--- config.mk ---
export PLATFORM = asap7
export DESIGN_NAME = traffic_rr_ctrl
export DESIGN_NICKNAME = d
export VERILOG_FILES = /design/src/rtl/traffic_pkg.sv /design/src/rtl/traffic_rr_pick.sv /design/src/rtl/traffic_rr_ctrl.sv
export SDC_FILE = /design/constraint.sdc
export NUM_CORES = 1
export LEC_CHECK = 0
export BUFFER_PORTS_ARGS = -buffer_cell BUFx4_ASAP7_75t_R
export CORE_MARGIN = 3
export CORE_UTILIZATION = 55
export CORNER = TC
export CTS_CLUSTER_SIZE = 24
export DETAILED_ROUTE_END_ITERATION = 10
export PLACE_DENSITY = 0.8
export SLEW_MARGIN = 15
export SYNTH_ARGS = -nofsm -noshare
export SYNTH_HDL_FRONTEND = slang
export SYNTH_SLANG_ARGS = --single-unit
--- constraint.sdc ---
# times in ps, capacitances in fF
create_clock -name clk -period 295 [get_ports clk]
set_input_delay 44.25 -clock clk [delete_from_list [all_inputs] [get_ports clk]]
set_output_delay 44.25 -clock clk [all_outputs]
set_load 0.5 [all_outputs]
--- src/rtl/traffic_pkg.sv ---
// traffic_pkg: shared definitions for the N-approach intersection controller.
//   - lamp codes driven on each road's 2-bit light field
//   - phase enumeration for the controller FSM
//   - rr_next(): wrap-around "first requester after cur" search
package traffic_pkg;

  localparam logic [1:0] RED    = 2'd0;
  localparam logic [1:0] GREEN  = 2'd1;
  localparam logic [1:0] YELLOW = 2'd2;

  localparam int MAX_ROADS = 16;

  typedef enum logic [1:0] {
    PH_GREEN  = 2'd0,
    PH_YELLOW = 2'd1,
    PH_ALLRED = 2'd2
  } phase_e;

  // Returns the first set bit of req strictly after cur, wrapping modulo n.
  // When nothing is set the result is cur; callers qualify with |req.
  function automatic logic [3:0] rr_next(input logic [15:0] req,
                                         input logic [3:0]  cur,
                                         input int          n);
    logic [3:0] pick;
    logic       found;
    int         idx;
    pick  = cur;
    found = 1'b0;
    for (int k = 1; k <= MAX_ROADS; k++) begin
      // cur < n and k <= n, so one conditional subtract replaces a modulo.
      idx = int'(cur) + k;
      if (idx >= n) idx = idx - n;
      if (k <= n && !found && req[idx[3:0]]) begin
        pick  = idx[3:0];
        found = 1'b1;
      end
    end
    return pick;
  endfunction

endpackage

--- src/rtl/traffic_rr_pick.sv ---
// rr_pick: purely combinational round-robin search over N_ROADS requesters.
// Ports:
//   req_i   [N_ROADS-1:0]  request vector
//   cur_i   [W-1:0]        current owner; search starts at cur_i+1
//   pick_o  [W-1:0]        first requester after cur_i (wrapping)
//   valid_o                any request present
module rr_pick
  import traffic_pkg::*;
#(
  parameter int  N_ROADS = 4,
  localparam int W       = $clog2(N_ROADS)
) (
  input  logic [N_ROADS-1:0] req_i,
  input  logic [W-1:0]       cur_i,
  output logic [W-1:0]       pick_o,
  output logic               valid_o
);

  logic [15:0] req_ext;
  logic [3:0]  cur_ext;
  logic [3:0]  pick_ext;

  assign req_ext  = 16'(req_i);
  assign cur_ext  = 4'(cur_i);
  assign pick_ext = rr_next(req_ext, cur_ext, N_ROADS);
  assign pick_o   = W'(pick_ext);
  assign valid_o  = |req_i;

endmodule

--- src/rtl/traffic_rr_ctrl.sv ---
// traffic_rr_ctrl: N-approach intersection light controller with round-robin
// service, gap-out/max-out green termination, all-red clearance and
// emergency preemption. Phase timer is internal.
// Ports:
//   clk, rst      clock, synchronous active-high reset
//   car_req       per-road car present (synchronised level)
//   emg_req       emergency preemption request (level)
//   emg_road      road requested by the emergency
//   lights        per-road lamp code, road i at [2i+1:2i]
//   cur_road      road owning green/yellow
//   green_start   one-cycle pulse on the first cycle of each green
//   phase         current phase code (phase_e)
module traffic_rr_ctrl
  import traffic_pkg::*;
#(
  parameter int  N_ROADS    = 4,
  parameter int  MIN_GREEN  = 4,
  parameter int  MAX_GREEN  = 10,
  parameter int  YELLOW_CYC = 2,
  parameter int  ALLRED_CYC = 1,
  parameter int  HOME_ROAD  = 0,
  localparam int RW         = $clog2(N_ROADS)
) (
  input  logic                   clk,
  input  logic                   rst,
  input  logic [N_ROADS-1:0]     car_req,
  input  logic                   emg_req,
  input  logic [RW-1:0]          emg_road,
  output logic [2*N_ROADS-1:0]   lights,
  output logic [RW-1:0]          cur_road,
  output logic                   green_start,
  output logic [1:0]             phase
);

  localparam int T_MAX0 = (MAX_GREEN > YELLOW_CYC) ? MAX_GREEN : YELLOW_CYC;
  localparam int T_MAX  = (T_MAX0 > ALLRED_CYC) ? T_MAX0 : ALLRED_CYC;
  localparam int TW     = $clog2(T_MAX + 1);

  localparam logic [TW-1:0] MIN_TH = TW'(MIN_GREEN - 1);
  localparam logic [TW-1:0] MAX_TH = TW'(MAX_GREEN - 1);
  localparam logic [TW-1:0] YEL_TH = TW'(YELLOW_CYC - 1);
  localparam logic [TW-1:0] AR_TH  = TW'(ALLRED_CYC - 1);
  localparam logic [TW-1:0] T_SAT  = '1;

  if (MIN_GREEN > MAX_GREEN) begin : g_err_min_max
    $error("traffic_rr_ctrl: MIN_GREEN must not exceed MAX_GREEN");
  end
  if (MIN_GREEN < 1 || YELLOW_CYC < 1 || ALLRED_CYC < 1) begin : g_err_len
    $error("traffic_rr_ctrl: phase lengths must be at least 1");
  end
  if (HOME_ROAD < 0 || HOME_ROAD >= N_ROADS) begin : g_err_home
    $error("traffic_rr_ctrl: HOME_ROAD out of range");
  end
  if (N_ROADS < 2 || N_ROADS > MAX_ROADS) begin : g_err_roads
    $error("traffic_rr_ctrl: N_ROADS must be 2..16");
  end

  phase_e        phase_q, phase_d;
  logic [RW-1:0] cur_road_q, cur_road_d;
  logic [RW-1:0] next_road_q, next_road_d;
  logic [TW-1:0] timer_q, timer_d;
  logic          green_start_q, green_start_d;

  logic [N_ROADS-1:0] other;
  logic [RW-1:0]      pick_road;
  logic               pick_valid;
  logic               emg_away, emg_here, gap_out, max_out, leave_green;

  assign other = car_req & ~(N_ROADS'(1) << cur_road_q);

  rr_pick #(.N_ROADS(N_ROADS)) u_pick (
    .req_i   (other),
    .cur_i   (cur_road_q),
    .pick_o  (pick_road),
    .valid_o (pick_valid)
  );

  assign emg_away    = emg_req && (emg_road != cur_road_q);
  assign emg_here    = emg_req && (emg_road == cur_road_q);
  assign gap_out     = pick_valid && (timer_q >= MIN_TH) && !car_req[cur_road_q];
  assign max_out     = pick_valid && (timer_q >= MAX_TH);
  // An emergency on the green road pins it; one elsewhere cuts green at once.
  assign leave_green = emg_away || (!emg_here && (gap_out || max_out));

  // NOTE: every variable gets its default before the case so no path leaves
  // it unassigned, which would otherwise infer a latch.
  always_comb begin
    phase_d       = phase_q;
    cur_road_d    = cur_road_q;
    next_road_d   = next_road_q;
    timer_d       = (timer_q == T_SAT) ? timer_q : timer_q + TW'(1);
    green_start_d = 1'b0;
    unique case (phase_q)
      PH_GREEN: begin
        if (leave_green) begin
          phase_d     = PH_YELLOW;
          timer_d     = '0;
          next_road_d = emg_req ? emg_road : pick_road;
        end
      end
      PH_YELLOW: begin
        if (emg_req) next_road_d = emg_road;
        if (timer_q == YEL_TH) begin
          phase_d = PH_ALLRED;
          timer_d = '0;
        end
      end
      PH_ALLRED: begin
        if (emg_req) next_road_d = emg_road;
        if (timer_q == AR_TH) begin
          phase_d       = PH_GREEN;
          cur_road_d    = next_road_d;
          timer_d       = '0;
          green_start_d = 1'b1;
        end
      end
      default: begin
        phase_d = PH_GREEN;
        timer_d = '0;
      end
    endcase
  end

  // NOTE: state registers use non-blocking assignments so every flop samples
  // the pre-edge values, independent of statement order.
  always_ff @(posedge clk) begin
    if (rst) begin
      phase_q       <= PH_GREEN;
      cur_road_q    <= RW'(HOME_ROAD);
      next_road_q   <= RW'(HOME_ROAD);
      timer_q       <= '0;
      green_start_q <= 1'b0;
    end else begin
      phase_q       <= phase_d;
      cur_road_q    <= cur_road_d;
      next_road_q   <= next_road_d;
      timer_q       <= timer_d;
      green_start_q <= green_start_d;
    end
  end

  // Lamps decode only registered state, so car_req never reaches them
  // combinationally.
  always_comb begin
    lights = '0;
    for (int i = 0; i < N_ROADS; i++) begin
      if (RW'(i) == cur_road_q) begin
        if (phase_q == PH_GREEN)       lights[2*i +: 2] = GREEN;
        else if (phase_q == PH_YELLOW) lights[2*i +: 2] = YELLOW;
      end
    end
  end

  assign cur_road    = cur_road_q;
  assign green_start = green_start_q;
  assign phase       = phase_q;

endmodule
==> results.md, run 1 <==
- Run status: complete, no violations
- DRT antenna net count: 0
- Overall die area: 124 µm²
- Total setup violations reported at the end of the flow: 0
- Post-synthesis cell area: 14.4 µm²
- Later-pin clock latency in the skew report: 41 ps
- Crit path DAT: 321 ps
- Number of unique standard cell types used by synthesis: 29
- Clock-pin slew of the registers on the worst-case setup and hold paths: 22 ps
- Mean instance size in the synthesized netlist: 0.111 µm²
- Standard cell with the maximum stage delay on the critical path: DFFHQNx1_ASAP7_75t_R
- Top cells by area, synth: DFFHQNx1_ASAP7_75t_R (22%), AND2x2_ASAP7_75t_R (8.5%), AND3x1_ASAP7_75t_R (7.9%), OA211x2_ASAP7_75t_R (5.7%), NAND2x1_ASAP7_75t_R (5.5%)
- Final hold violation count: 0
- Net switching component of the power: 0.135 mW
- Fraction of layout instances using a drive strength above 1: 43.0%
- Number of max-cap violations: 0
- Number of buffers added by the clock tree synthesis step: 3
- Setup repair after global routing missed its margin: no
- Biggest cell delay along the critical path: 55 ps
- Aggregate global routing overflow: 0
- Number of inserted diodes: 0
- Number of register bits inferred by synthesis: 11
- Cell depth of the worst min-delay path: 2
- Clock Sinks: 11
- Cell accounting for the most synthesized area: DFFHQNx1_ASAP7_75t_R
- Fin. max-slew vios: 0
- Width of the die: 11.1 µm
- Final setup TNS: 0 ps
- CP most frequent cell: OA211x2_ASAP7_75t_R
- Remaining max-slew budget at the tightest pin: 78.7%
- Global-route wire length before repair: 541 µm
- Net count of the finished layout: 161
- Number of rows in the core area: 18
- Series of cell instances along the critical path: BUFx6f -> OR2x2 -> OA211x2 -> AO221x1 -> AOI22x1 -> OAI21x1 -> OA211x2
- Mapped Cells: 130
- Routed wire length per instance: 1.89 µm
- Seq pwr share: 25.7%
- Total number of yosys warnings: 1
- Critical setup path kind: flop to flop
- Clock tree from TritonCTS: done
- Via density: 6.84
- Htree depth: 1
- Area growth, synth to finish: 22.5%
- Count of TritonRoute iterations in the first routing pass: 3
- Number of global-route vias before repair: 1,105
- Number of top-level design ports: 22
- Post-route clock period utilization: 96.0%
- Layout Skew: 2.74 ps
- Element type at the critical path end: flop
- Post-route setup slack: 11.7 ps
- Seq/Total Area, Yosys: 22.2%
- Clock network fraction of total power: 8.7%
- Filler Cell Count: 143
- GRT Total Usage: 3.38%
- Clock tree buffer depth: 2
- Setup WS pre-CTS: 13.2 ps
- Total wirelength of the detailed-routed design: 354 µm
- Half-perimeter wire length of the detailed placement result: 283 µm
- Hold-fix buffer count after cts: 0
- Gpl congestion: 0.501
- Portion of total power attributed to combinational logic: 65.6%
- Count of cells along the worst register-to-register path: 7
- Core Footprint: 24.7 µm²
- Leakage: 16.5 nW
- Number of gates given a new drive strength after cts: 0
- Detailed router's first-iteration violation count: 31
- Number of setup buffers added after CTS: 0
- Top cell type's share of synthesized area: 22.2%
- Worst IR Drop VDD: 0.00974 V
- Internal: 0.201 mW
- Maximum frequency from static timing analysis: 3530 MHz
- Number of buffers added on ports: 21
- Maximum number of pins on one net before global-route repair: 18
- Root Buffer: BUFx2_ASAP7_75t_R
- Via count: 1,279
- Critical path required time: 333 ps
- Chip Height: 11.1 µm
- Worst Path Max Fanout: 17
- Crit start category: flop
- Total DRC errors in the routed layout: 0
- Pin slew with the least headroom to its limit: 68.3 ps
- Initial cell density of the core: 58.5%
- Type of the worst min-delay path: primary input to flop
- Synthesized net count: 139
- Cell area power density: 19,000 nW/µm²
- Minimum clock period: 283 ps
- Switching power as a share of total power: 40.1%
Yosys cell counts:
cell	number
NAND2x1_ASAP7_75t_R	9
AO31x2_ASAP7_75t_R	1
AO221x1_ASAP7_75t_R	3
BUFx2_ASAP7_75t_R	4
AO32x1_ASAP7_75t_R	2
OR5x1_ASAP7_75t_R	2
OR2x2_ASAP7_75t_R	3
OAI21x1_ASAP7_75t_R	3
OR4x1_ASAP7_75t_R	2
AOI21x1_ASAP7_75t_R	1
BUFx3_ASAP7_75t_R	2
OA21x2_ASAP7_75t_R	5
OR3x1_ASAP7_75t_R	6
OA211x2_ASAP7_75t_R	7
AO21x2_ASAP7_75t_R	2
AO21x1_ASAP7_75t_R	7
NOR2x2_ASAP7_75t_R	1
AND2x2_ASAP7_75t_R	14
AOI211x1_ASAP7_75t_R	2
AND4x1_ASAP7_75t_R	4
XOR2x2_ASAP7_75t_R	2
INVx2_ASAP7_75t_R	2
INVx1_ASAP7_75t_R	15
BUFx6f_ASAP7_75t_R	1
DFFHQNx1_ASAP7_75t_R	11
AOI22x1_ASAP7_75t_R	1
NOR3x1_ASAP7_75t_R	2
AND3x1_ASAP7_75t_R	13
NOR2x1_ASAP7_75t_R	3
routing by layer:
metal,track usage [%],vias up,routed length [µm]
M7,0,-,0
M6,0,0,0
M5,0.814,0,11
M4,2.26,17,48
M3,6.43,86,172
M2,6.92,675,121
M1,-,501,-
placed cells by master (no fill, tap or decap):
cell type and n:
OR2x2_ASAP7_75t_R 3, NAND2x1_ASAP7_75t_R 9, OR4x1_ASAP7_75t_R 2, AOI211x1_ASAP7_75t_R 2, AO31x2_ASAP7_75t_R 1, OA21x2_ASAP7_75t_R 5
AO21x2_ASAP7_75t_R 2, DFFHQNx1_ASAP7_75t_R 11, OAI21x1_ASAP7_75t_R 3, AND3x1_ASAP7_75t_R 13, NOR3x1_ASAP7_75t_R 2, AND2x2_ASAP7_75t_R 14
BUFx3_ASAP7_75t_R 1, AO21x1_ASAP7_75t_R 7, AO32x1_ASAP7_75t_R 2, OR5x1_ASAP7_75t_R 2, AOI21x1_ASAP7_75t_R 1, AND4x1_ASAP7_75t_R 4
OR3x1_ASAP7_75t_R 6, NOR2x2_ASAP7_75t_R 1, NOR2x1_ASAP7_75t_R 3, INVx2_ASAP7_75t_R 2, BUFx2_ASAP7_75t_R 4, OA211x2_ASAP7_75t_R 7
AOI22x1_ASAP7_75t_R 1, AO221x1_ASAP7_75t_R 3, XOR2x2_ASAP7_75t_R 2, BUFx4_ASAP7_75t_R 21, INVx1_ASAP7_75t_R 15, BUFx6f_ASAP7_75t_R 2
power groups by stage:
stage | clock network, mW | logic, mW | registers [mW]
after detailed placement | 0 | 0.220 | 0.0887
after CTS | 0.0294 | 0.222 | 0.0865
after global routing | 0.0315 | 0.231 | 0.0874
final | 0.0293 | 0.221 | 0.0864
after floorplan | 0 | 0.170 | 0.0865
after global placement | 0 | 0.218 | 0.0884
kinds of logic after synthesis:
logic type,synth area share [%]
flops,22.2
buf+inv,9.60
xor+xnor,2.22
simple gates,38.2
compound gates,27.8
flip-flops by register name (all words and copies together) (netlist names):
register,flops
next_road_q,2
timer_q,4
phase,2
green_start,1
cur_road,2
worst max-delay path, delay by kind of cell (launching register included):
| family | cells | cell delay, ps |
|---|---|---|
| AND/OR/NAND/NOR | 1 | 26 |
| AO/OA/AOI/OAI | 5 | 169 |
| buffers and inverters | 1 | 29 |
| flip-flops | 1 | 55 |
through the flow:
| step | hold WS, ps | util (%) | power, mW | cell area [µm²] | instances |
|---|---|---|---|---|---|
| after global routing | 17.5 | 71.7 | 0.350 | 17.7 | 187 |
| after global placement | 67.0 | 70.5 | 0.307 | 17.4 | 183 |
| after detailed placement | 67.4 | 70.5 | 0.309 | 17.4 | 183 |
| after CTS | 19.7 | 71.7 | 0.337 | 17.7 | 187 |
| final | 19.5 | 71.7 | 0.336 | 17.7 | 187 |
| after floorplan | 39.0 | - | 0.257 | 14.4 | 130 |
path summary, 6_finish.rpt:
check,startpoint,to,slack (ps)
worst max-delay path,cur_road[0],timer_q[0],12
worst min-delay path,rst,phase[0],20
worst max register to register,cur_road[0],timer_q[0],12
worst min register to register,next_road_q[1],next_road_q[1],73
area by class of cell:
type | instances | area (µm²) | share of cell area (%)
clock buffers | 4 | 0.292 | 1.65
repair buffers | 24 | 2.52 | 14.3
inverters | 17 | 0.773 | 4.37
well taps | 36 | 1.05 | 5.94
flip-flops and latches | 11 | 3.21 | 18.1
multi-input cells | 95 | 9.84 | 55.6
(Power assumes the default switching activity.)
==> run 2: changes to the inputs <==
Settings changed: CELL_PAD_IN_SITES_DETAIL_PLACEMENT set to 0, CELL_PAD_IN_SITES_GLOBAL_PLACEMENT set to 1, CORE_UTILIZATION 55 to 42, PLACE_DENSITY 0.8 to not set, PLACE_DENSITY_LB_ADDON set to 0.1.
==> results.md, run 2 (same netlist as run 1, synthesis figures left out) <==
- Most used cells in the layout excluding fill and tap cells: BUFx4_ASAP7_75t_R (21), INVx1_ASAP7_75t_R (15), AND2x2_ASAP7_75t_R (14), AND3x1_ASAP7_75t_R (13), DFFHQNx1_ASAP7_75t_R (11)
- Element type at the critical path end: flop
- Final cell count without fillers: 191 (+2.1%)
- DRT antenna net count: 0 (unchanged)
- Final setup TNS: 0 ps (unchanged)
- WL M3: 164 µm (-4.7%)
- Later-pin clock latency in the skew report: 41 ps (about the same)
- Htree depth: 1 (unchanged)
- Detailed router's first-iteration violation count: 30 (-3.2%)
- Crit start category: flop
- Fraction of layout instances using a drive strength above 1: 43.0% (unchanged)
- Number of top-level design ports: 22 (unchanged)
- Number of rows in the core area: 20 (+2)
- Critical setup path kind: flop to flop
- Setup repair after global routing missed its margin: no
- FF-to-FF Start: cur_road[0]
- Leakage: 16.5 nW (unchanged)
- Pin slew with the least headroom to its limit: 69.5 ps (+1.24 ps)
- Capture instance of the worst register-to-register path: timer_q[0]
- Post-route clock period utilization: 96.1% (+0.096 points)
- Via density: 6.59 (-3.7%)
- Fin. max-slew vios: 0 (unchanged)
- Critical path required time: 331 ps (about the same)
- Maximum number of pins on one net before global-route repair: 18 (unchanged)
- Count of cells along the worst register-to-register path: 7 (unchanged)
- Number of max-cap violations: 0 (unchanged)
- Flip-flop count of the largest register after layout: 4 (unchanged)
- Number of buffers added by the clock tree synthesis step: 3 (unchanged)
- Run status: complete, no violations
- Total setup violations reported at the end of the flow: 0 (unchanged)
- Root Buffer: BUFx2_ASAP7_75t_R
- Area of the multi-input gates: 9.84 µm² (unchanged)
- Worst IR Drop VDD: 0.0125 V (+28%)
- Number of setup buffers added after CTS: 0 (unchanged)
- Crit path DAT: 320 ps (about the same)
- Type of the worst min-delay path: primary input to flop
- Total wirelength of the detailed-routed design: 357 µm (+0.85%)
- Clock-pin slew of the registers on the worst-case setup and hold paths: 23 ps (about the same)
- Clock tree from TritonCTS: done
- Overall die area: 141 µm² (+14%)
- GRT Total Usage: 3.04% (-0.34 points)
- Flop2flop setup slack: 11 ps (about the same)
- FF+latch area: 3.21 µm² (unchanged)
- Number of gates given a new drive strength after cts: 0 (unchanged)
- Global-route wire length before repair: 550 µm (+1.7%)
- Remaining max-slew budget at the tightest pin: 78.3% (-0.39 points)
- Number of inserted diodes: 0 (unchanged)
- Most frequent standard cell in the layout excluding fill and tap cells: BUFx4_ASAP7_75t_R
- Clock Sinks: 11 (unchanged)
- Cell area power density: 18,800 nW/µm² (-0.86%)
- Chip Height: 11.9 µm (+6.7%)
- Post-placement cell count: 187 (+2.2%)
- Number of global-route vias before repair: 1,167 (+5.6%)
- Maximum frequency from static timing analysis: 3530 MHz (-0.10%)
- Count of TritonRoute iterations in the first routing pass: 4 (+1)
- Hold-fix buffer count after cts: 0 (unchanged)
- Filler Cell Count: 183 (+28%)
- Cell depth of the worst min-delay path: 2 (unchanged)
- Aggregate global routing overflow: 0 (unchanged)
- Startpoint of the most critical hold path: rst
- Width of the die: 11.9 µm (+6.7%)
- Minimum clock period: 284 ps (+0.283 ps)
- Total DRC errors in the routed layout: 0 (unchanged)
- Number of buffers added on ports: 21 (unchanged)
- Layout Skew: 2.89 ps (+0.148 ps)
- Final hold violation count: 0 (unchanged)
- Area growth, synth to finish: 23.3%
- M2 wire length: 133 µm (+9.9%)
- Net count of the finished layout: 161 (unchanged)
- Amount of wire on M4 after detailed routing: 44 µm (-8.3%)
- Endpoint of the worst hold-timing path: phase[0]
- Routed wire length per instance: 1.87 µm (-1.3%)
- Worst Path Max Fanout: 17 (unchanged)
- Most flop-heavy register: timer_q
- Half-perimeter wire length of the detailed placement result: 286 µm (+1.0%)
- Initial cell density of the core: 45.8% (-13 points)
- Clock tree buffer depth: 2 (unchanged)
- Core Footprint: 31.5 µm² (+28%)
- Via count: 1,258 (-1.6%)
- Gpl congestion: 0.493 (-1.5%)
[run 2: cell counts in the layout (fill, tap and decap cells not counted)]
No cell type changed its count.
[run 2: stage by stage]
step | setup slack [ps] | hold WS, ps | total power [mW] | utilization (%) | area [µm²]
after floorplan | 21.7 | 39.0 | 0.257 | - | 14.4
after global placement | 15.0 | 67.5 | 0.309 | 55.6 | 17.5
after detailed placement | 12.4 | 68.0 | 0.310 | 55.6 | 17.5
after CTS | 11.1 | 20.9 | 0.338 | 56.5 | 17.8
after global routing | 4.36 | 20.7 | 0.349 | 56.5 | 17.8
final | 11.4 | 21.2 | 0.336 | 56.5 | 17.8
[run 2: area by class of cell]
cell class,count,share of cell area (%)
Timing Repair Buffer,24,14.2
Multi-Input combinational cell,95,55.3
Clock buffer,4,1.64
Tap cell,40,6.55
Inverter,17,4.34
Sequential cell,11,18.0
[run 2: critical path: stages (launching register included)]
cell and delay [ps]:
DFFHQNx1_ASAP7_75t_R 57, BUFx6f_ASAP7_75t_R 29, XOR2x2_ASAP7_75t_R 31, AO21x1_ASAP7_75t_R 23, OA211x2_ASAP7_75t_R 37, AOI22x1_ASAP7_75t_R 38
OAI21x1_ASAP7_75t_R 22, OA211x2_ASAP7_75t_R 40
[run 2: power breakdown]
part	switching, mW	internal, mW
Clock	0.0156	0.0137
Sequential	0.0144	0.0722
Combinational	0.104	0.115
[run 2: metal layers]
layer	global-route usage (%)	up-vias	part of all wire, %
M7	0	-	0
M6	0	0	0
M5	0.732	0	3.9
M4	2.45	15	12
M3	5.57	59	46
M2	6.17	683	37
M1	-	501	-
[run 2: worst max path at each step]
stage                     end  slack (ps)  depth (start not counted)         from
2_1_floorplan      timer_q[2]          22                          7  cur_road[1]
3_3_place_gp       timer_q[2]          15                          7  cur_road[0]
3_5_place_dp   next_road_q[0]          12                          7  cur_road[0]
6_report           timer_q[0]          11                          7  cur_road[0]
5_1_grt            timer_q[0]           4                          7  cur_road[0]
4_1_cts            timer_q[0]          11                          7  cur_road[0]
==> run 3: changes to the inputs <==
Settings changed: SYNTH_HIERARCHICAL set to 1, SYNTH_MINIMUM_KEEP_SIZE set to 0.
==> results.md, run 3 <==
- Htree depth: 1 (unchanged)
- Maximum number of pins on one net before global-route repair: 11 (-7)
- Top cell type's share of synthesized area: 23.2% (+0.94 points)
- Element type at the critical path end: flop
- Seq/Total Area, Yosys: 23.2% (+0.94 points)
- Total setup violations reported at the end of the flow: 7 (+7)
- Fraction of layout instances using a drive strength above 1: 50.0% (+7.0 points)
- Post-route clock period utilization: 112% (+15 points)
- Clock tree from TritonCTS: done
- DRT antenna net count: 0 (unchanged)
- Core Footprint: 30.6 µm² (-2.8%)
- Crit path DAT: 367 ps (+47 ps)
- Final worst hold slack: 24.1 ps (+2.90 ps)
- Area growth, synth to finish: 34.0%
- Most frequent standard cell in the layout excluding fill and tap cells: BUFx4_ASAP7_75t_R
- Via count: 1,182 (-6.0%)
- Overall die area: 138 µm² (-2.0%)
- Total DRC errors in the routed layout: 0 (unchanged)
- Leakage: 18.9 nW (+14%)
- Clock tree buffer depth: 2 (unchanged)
- Amount of wire on M4 after detailed routing: 21 µm (-52%)
- Gpl congestion: 0.474 (-3.9%)
- Worst Path Max Fanout: 5 (-12)
- Fin. max-slew vios: 0 (unchanged)
- Number of inserted diodes: 0 (unchanged)
- Number of top-level design ports: 22 (unchanged)
- Number of gates given a new drive strength after cts: 0 (unchanged)
- Fraction of the core area covered by cells at the end of the flow: 60.6% (+4.1 points)
- Number of rows in the core area: 20 (unchanged)
- Mean instance size in the synthesized netlist: 0.114 µm² (+2.3%)
- Clock-pin slew of the registers on the worst-case setup and hold paths: 21 ps (-2 ps)
- Critical path required time: 333 ps (about the same)
- Total power after layout: 0.317 mW (-5.6%)
- Post-placement cell count: 191 (+2.1%)
- Initial cell density of the core: 45.2% (-0.59 points)
- Number of unique standard cell types used by synthesis: 30 (+3.4%)
- Top post-synthesis cells by count: INVx1_ASAP7_75t_R (17), AND3x1_ASAP7_75t_R (12), DFFHQNx1_ASAP7_75t_R (11)
- Most used flip-flop cell after synthesis: DFFHQNx1_ASAP7_75t_R
- Critical setup path kind: flop to flop
- Global-route wire length before repair: 512 µm (-6.9%)
- Type of the worst min-delay path: primary input to flop
- Final cell count without fillers: 198 (+3.7%)
- Setup repair after global routing missed its margin: yes
- Filler Cell Count: 182 (-0.55%)
- Remaining max-slew budget at the tightest pin: 72.2% (-6.1 points)
- Post-synthesis cell area: 13.9 µm² (-4.0%)
- Top cells by area, synth: DFFHQNx1_ASAP7_75t_R (23%), OA211x2_ASAP7_75t_R (8.4%), AND3x1_ASAP7_75t_R (7.6%), AOI21x1_ASAP7_75t_R (5.9%), NAND2x1_ASAP7_75t_R (5.7%)
- Most flop-heavy register: timer_q
- Maximum frequency from static timing analysis: 3040 MHz (-14%)
- Root Buffer: BUFx2_ASAP7_75t_R
- Net count of the finished layout: 168 (+4.3%)
- Crit start category: flop
- Layout Skew: 2.23 ps (-0.661 ps)
- Number of register bits inferred by synthesis: 11 (unchanged)
- Run status: finished with violations
- Worst IR Drop VDD: 0.00841 V (-32%)
- Aggregate global routing overflow: 0 (unchanged)
- Chip Height: 11.7 µm (-1.0%)
- M2 wire length: 123 µm (-7.5%)
- Total number of yosys warnings: 33 (+32)
- Flip-flop count of the largest register after layout: 4 (unchanged)
- Later-pin clock latency in the skew report: 41 ps (about the same)
- Violated checks: negative setup slack
- Routed wire length per instance: 1.70 µm (-8.9%)
- Clock Sinks: 11 (unchanged)
- Minimum clock period: 329 ps (+45.7 ps)
- Cell accounting for the most synthesized area: DFFHQNx1_ASAP7_75t_R
- Cell area power density: 17,100 nW/µm² (-9.5%)
- Post-route setup slack: -34.3 ps (-45.7 ps)
- Number of max-cap violations: 0 (unchanged)
- Width of the die: 11.7 µm (-1.0%)
- Number of buffers added on ports: 21 (unchanged)
- Synthesized net count: 131 (-5.8%)
- Half-perimeter wire length of the detailed placement result: 291 µm (+1.5%)
- WL M3: 174 µm (+6.1%)
- Most used cells in the layout excluding fill and tap cells: BUFx4_ASAP7_75t_R (21), INVx1_ASAP7_75t_R (16), BUFx3_ASAP7_75t_R (16), AND3x1_ASAP7_75t_R (12), DFFHQNx1_ASAP7_75t_R (11)
- Setup WS pre-CTS: -31.1 ps (-43.5 ps)
- Mapped Cells: 122 (-6.2%)
- Final hold violation count: 0 (unchanged)
- Async set-or-reset flop fraction in the synthesized netlist: 0% (unchanged)
- GRT Total Usage: 2.94% (-0.096 points)
- Via density: 5.97 (-9.4%)
- Cell with the most instances after synthesis: INVx1_ASAP7_75t_R
- Pin slew with the least headroom to its limit: 89.0 ps (+19.5 ps)
- Number of global-route vias before repair: 1,084 (-7.1%)
- Count of TritonRoute iterations in the first routing pass: 3 (-1)
- Number of buffers added by the clock tree synthesis step: 3 (unchanged)
- Total wirelength of the detailed-routed design: 337 µm (-5.6%)
- Detailed router's first-iteration violation count: 19 (-37%)
## run 3: final timing paths
path,from,slack [ps],endpoint,depth (start not counted)
worst max-delay path,cur_road[0],-34,next_road_q[0],11
worst min-delay path,rst,24,phase[1],2
worst max register to register,cur_road[0],-34,next_road_q[0],11
worst min register to register,timer_q[0],81,timer_q[0],2
## run 3: stage by stage
stage,setup TNS (ps),instance area [µm²]
floorplan,-119,14.1
global placement,-84.3,18.0
detailed placement,-95.6,18.0
CTS,-93.2,18.6
global route,-147,18.6
finish,-94.3,18.6
## run 3: cell type report
| type | count | area [µm²] | area share [%] |
|---|---|---|---|
| Tap cell | 40 | 1.17 | 6.28 |
| Sequential cell | 11 | 3.21 | 17.3 |
| Timing Repair Buffer | 39 | 3.83 | 20.7 |
| Clock buffer | 4 | 0.292 | 1.57 |
| Inverter | 19 | 0.962 | 5.18 |
| Multi-Input combinational cell | 85 | 9.10 | 49.0 |
## run 3: kinds of logic after synthesis
kind of cell           share of synthesized area (%)
AO/OA/AOI/OAI                                   33.4
XOR/XNOR                                        2.42
buffers and inverters                           12.0
flip-flops                                      23.2
AND/OR/NAND/NOR                                 29.1
## run 3: critical path, stage by stage (launching register included)
cell and delay [ps]:
DFFHQNx1_ASAP7_75t_R 55, BUFx6f_ASAP7_75t_R 25, INVx5_ASAP7_75t_R 9, OA21x2_ASAP7_75t_R 24, INVx1_ASAP7_75t_R 8, AO22x1_ASAP7_75t_R 24
AO222x2_ASAP7_75t_R 41, AND3x1_ASAP7_75t_R 18, OR3x1_ASAP7_75t_R 25, OA211x2_ASAP7_75t_R 34, OA211x2_ASAP7_75t_R 36, AO21x2_ASAP7_75t_R 25
## run 3: routing by layer
metal | vias to the layer above | GRT usage (%) | share of wire [%]
M1 | 491 | - | -
M2 | 626 | 5.59 | 36
M3 | 45 | 6.17 | 52
M4 | 20 | 1.48 | 6.2
M5 | 0 | 1.02 | 5.3
M6 | 0 | 0 | 0
M7 | - | 0 | 0
## run 3: power by group
group / leakage (nW) / switching [mW] / total, mW / internal, mW
Combinational: 16.1 / 0.0903 / 0.200 / 0.110
Sequential: 2.45 / 0.0196 / 0.0876 / 0.0680
Clock: 0.273 / 0.0149 / 0.0287 / 0.0137
## run 3: what timing repair did
item	4_1_cts	5_1_grt
setup buffers	3	0
pin swaps	4	4
setup endpoints to repair	7	7
hold buffers	0	0
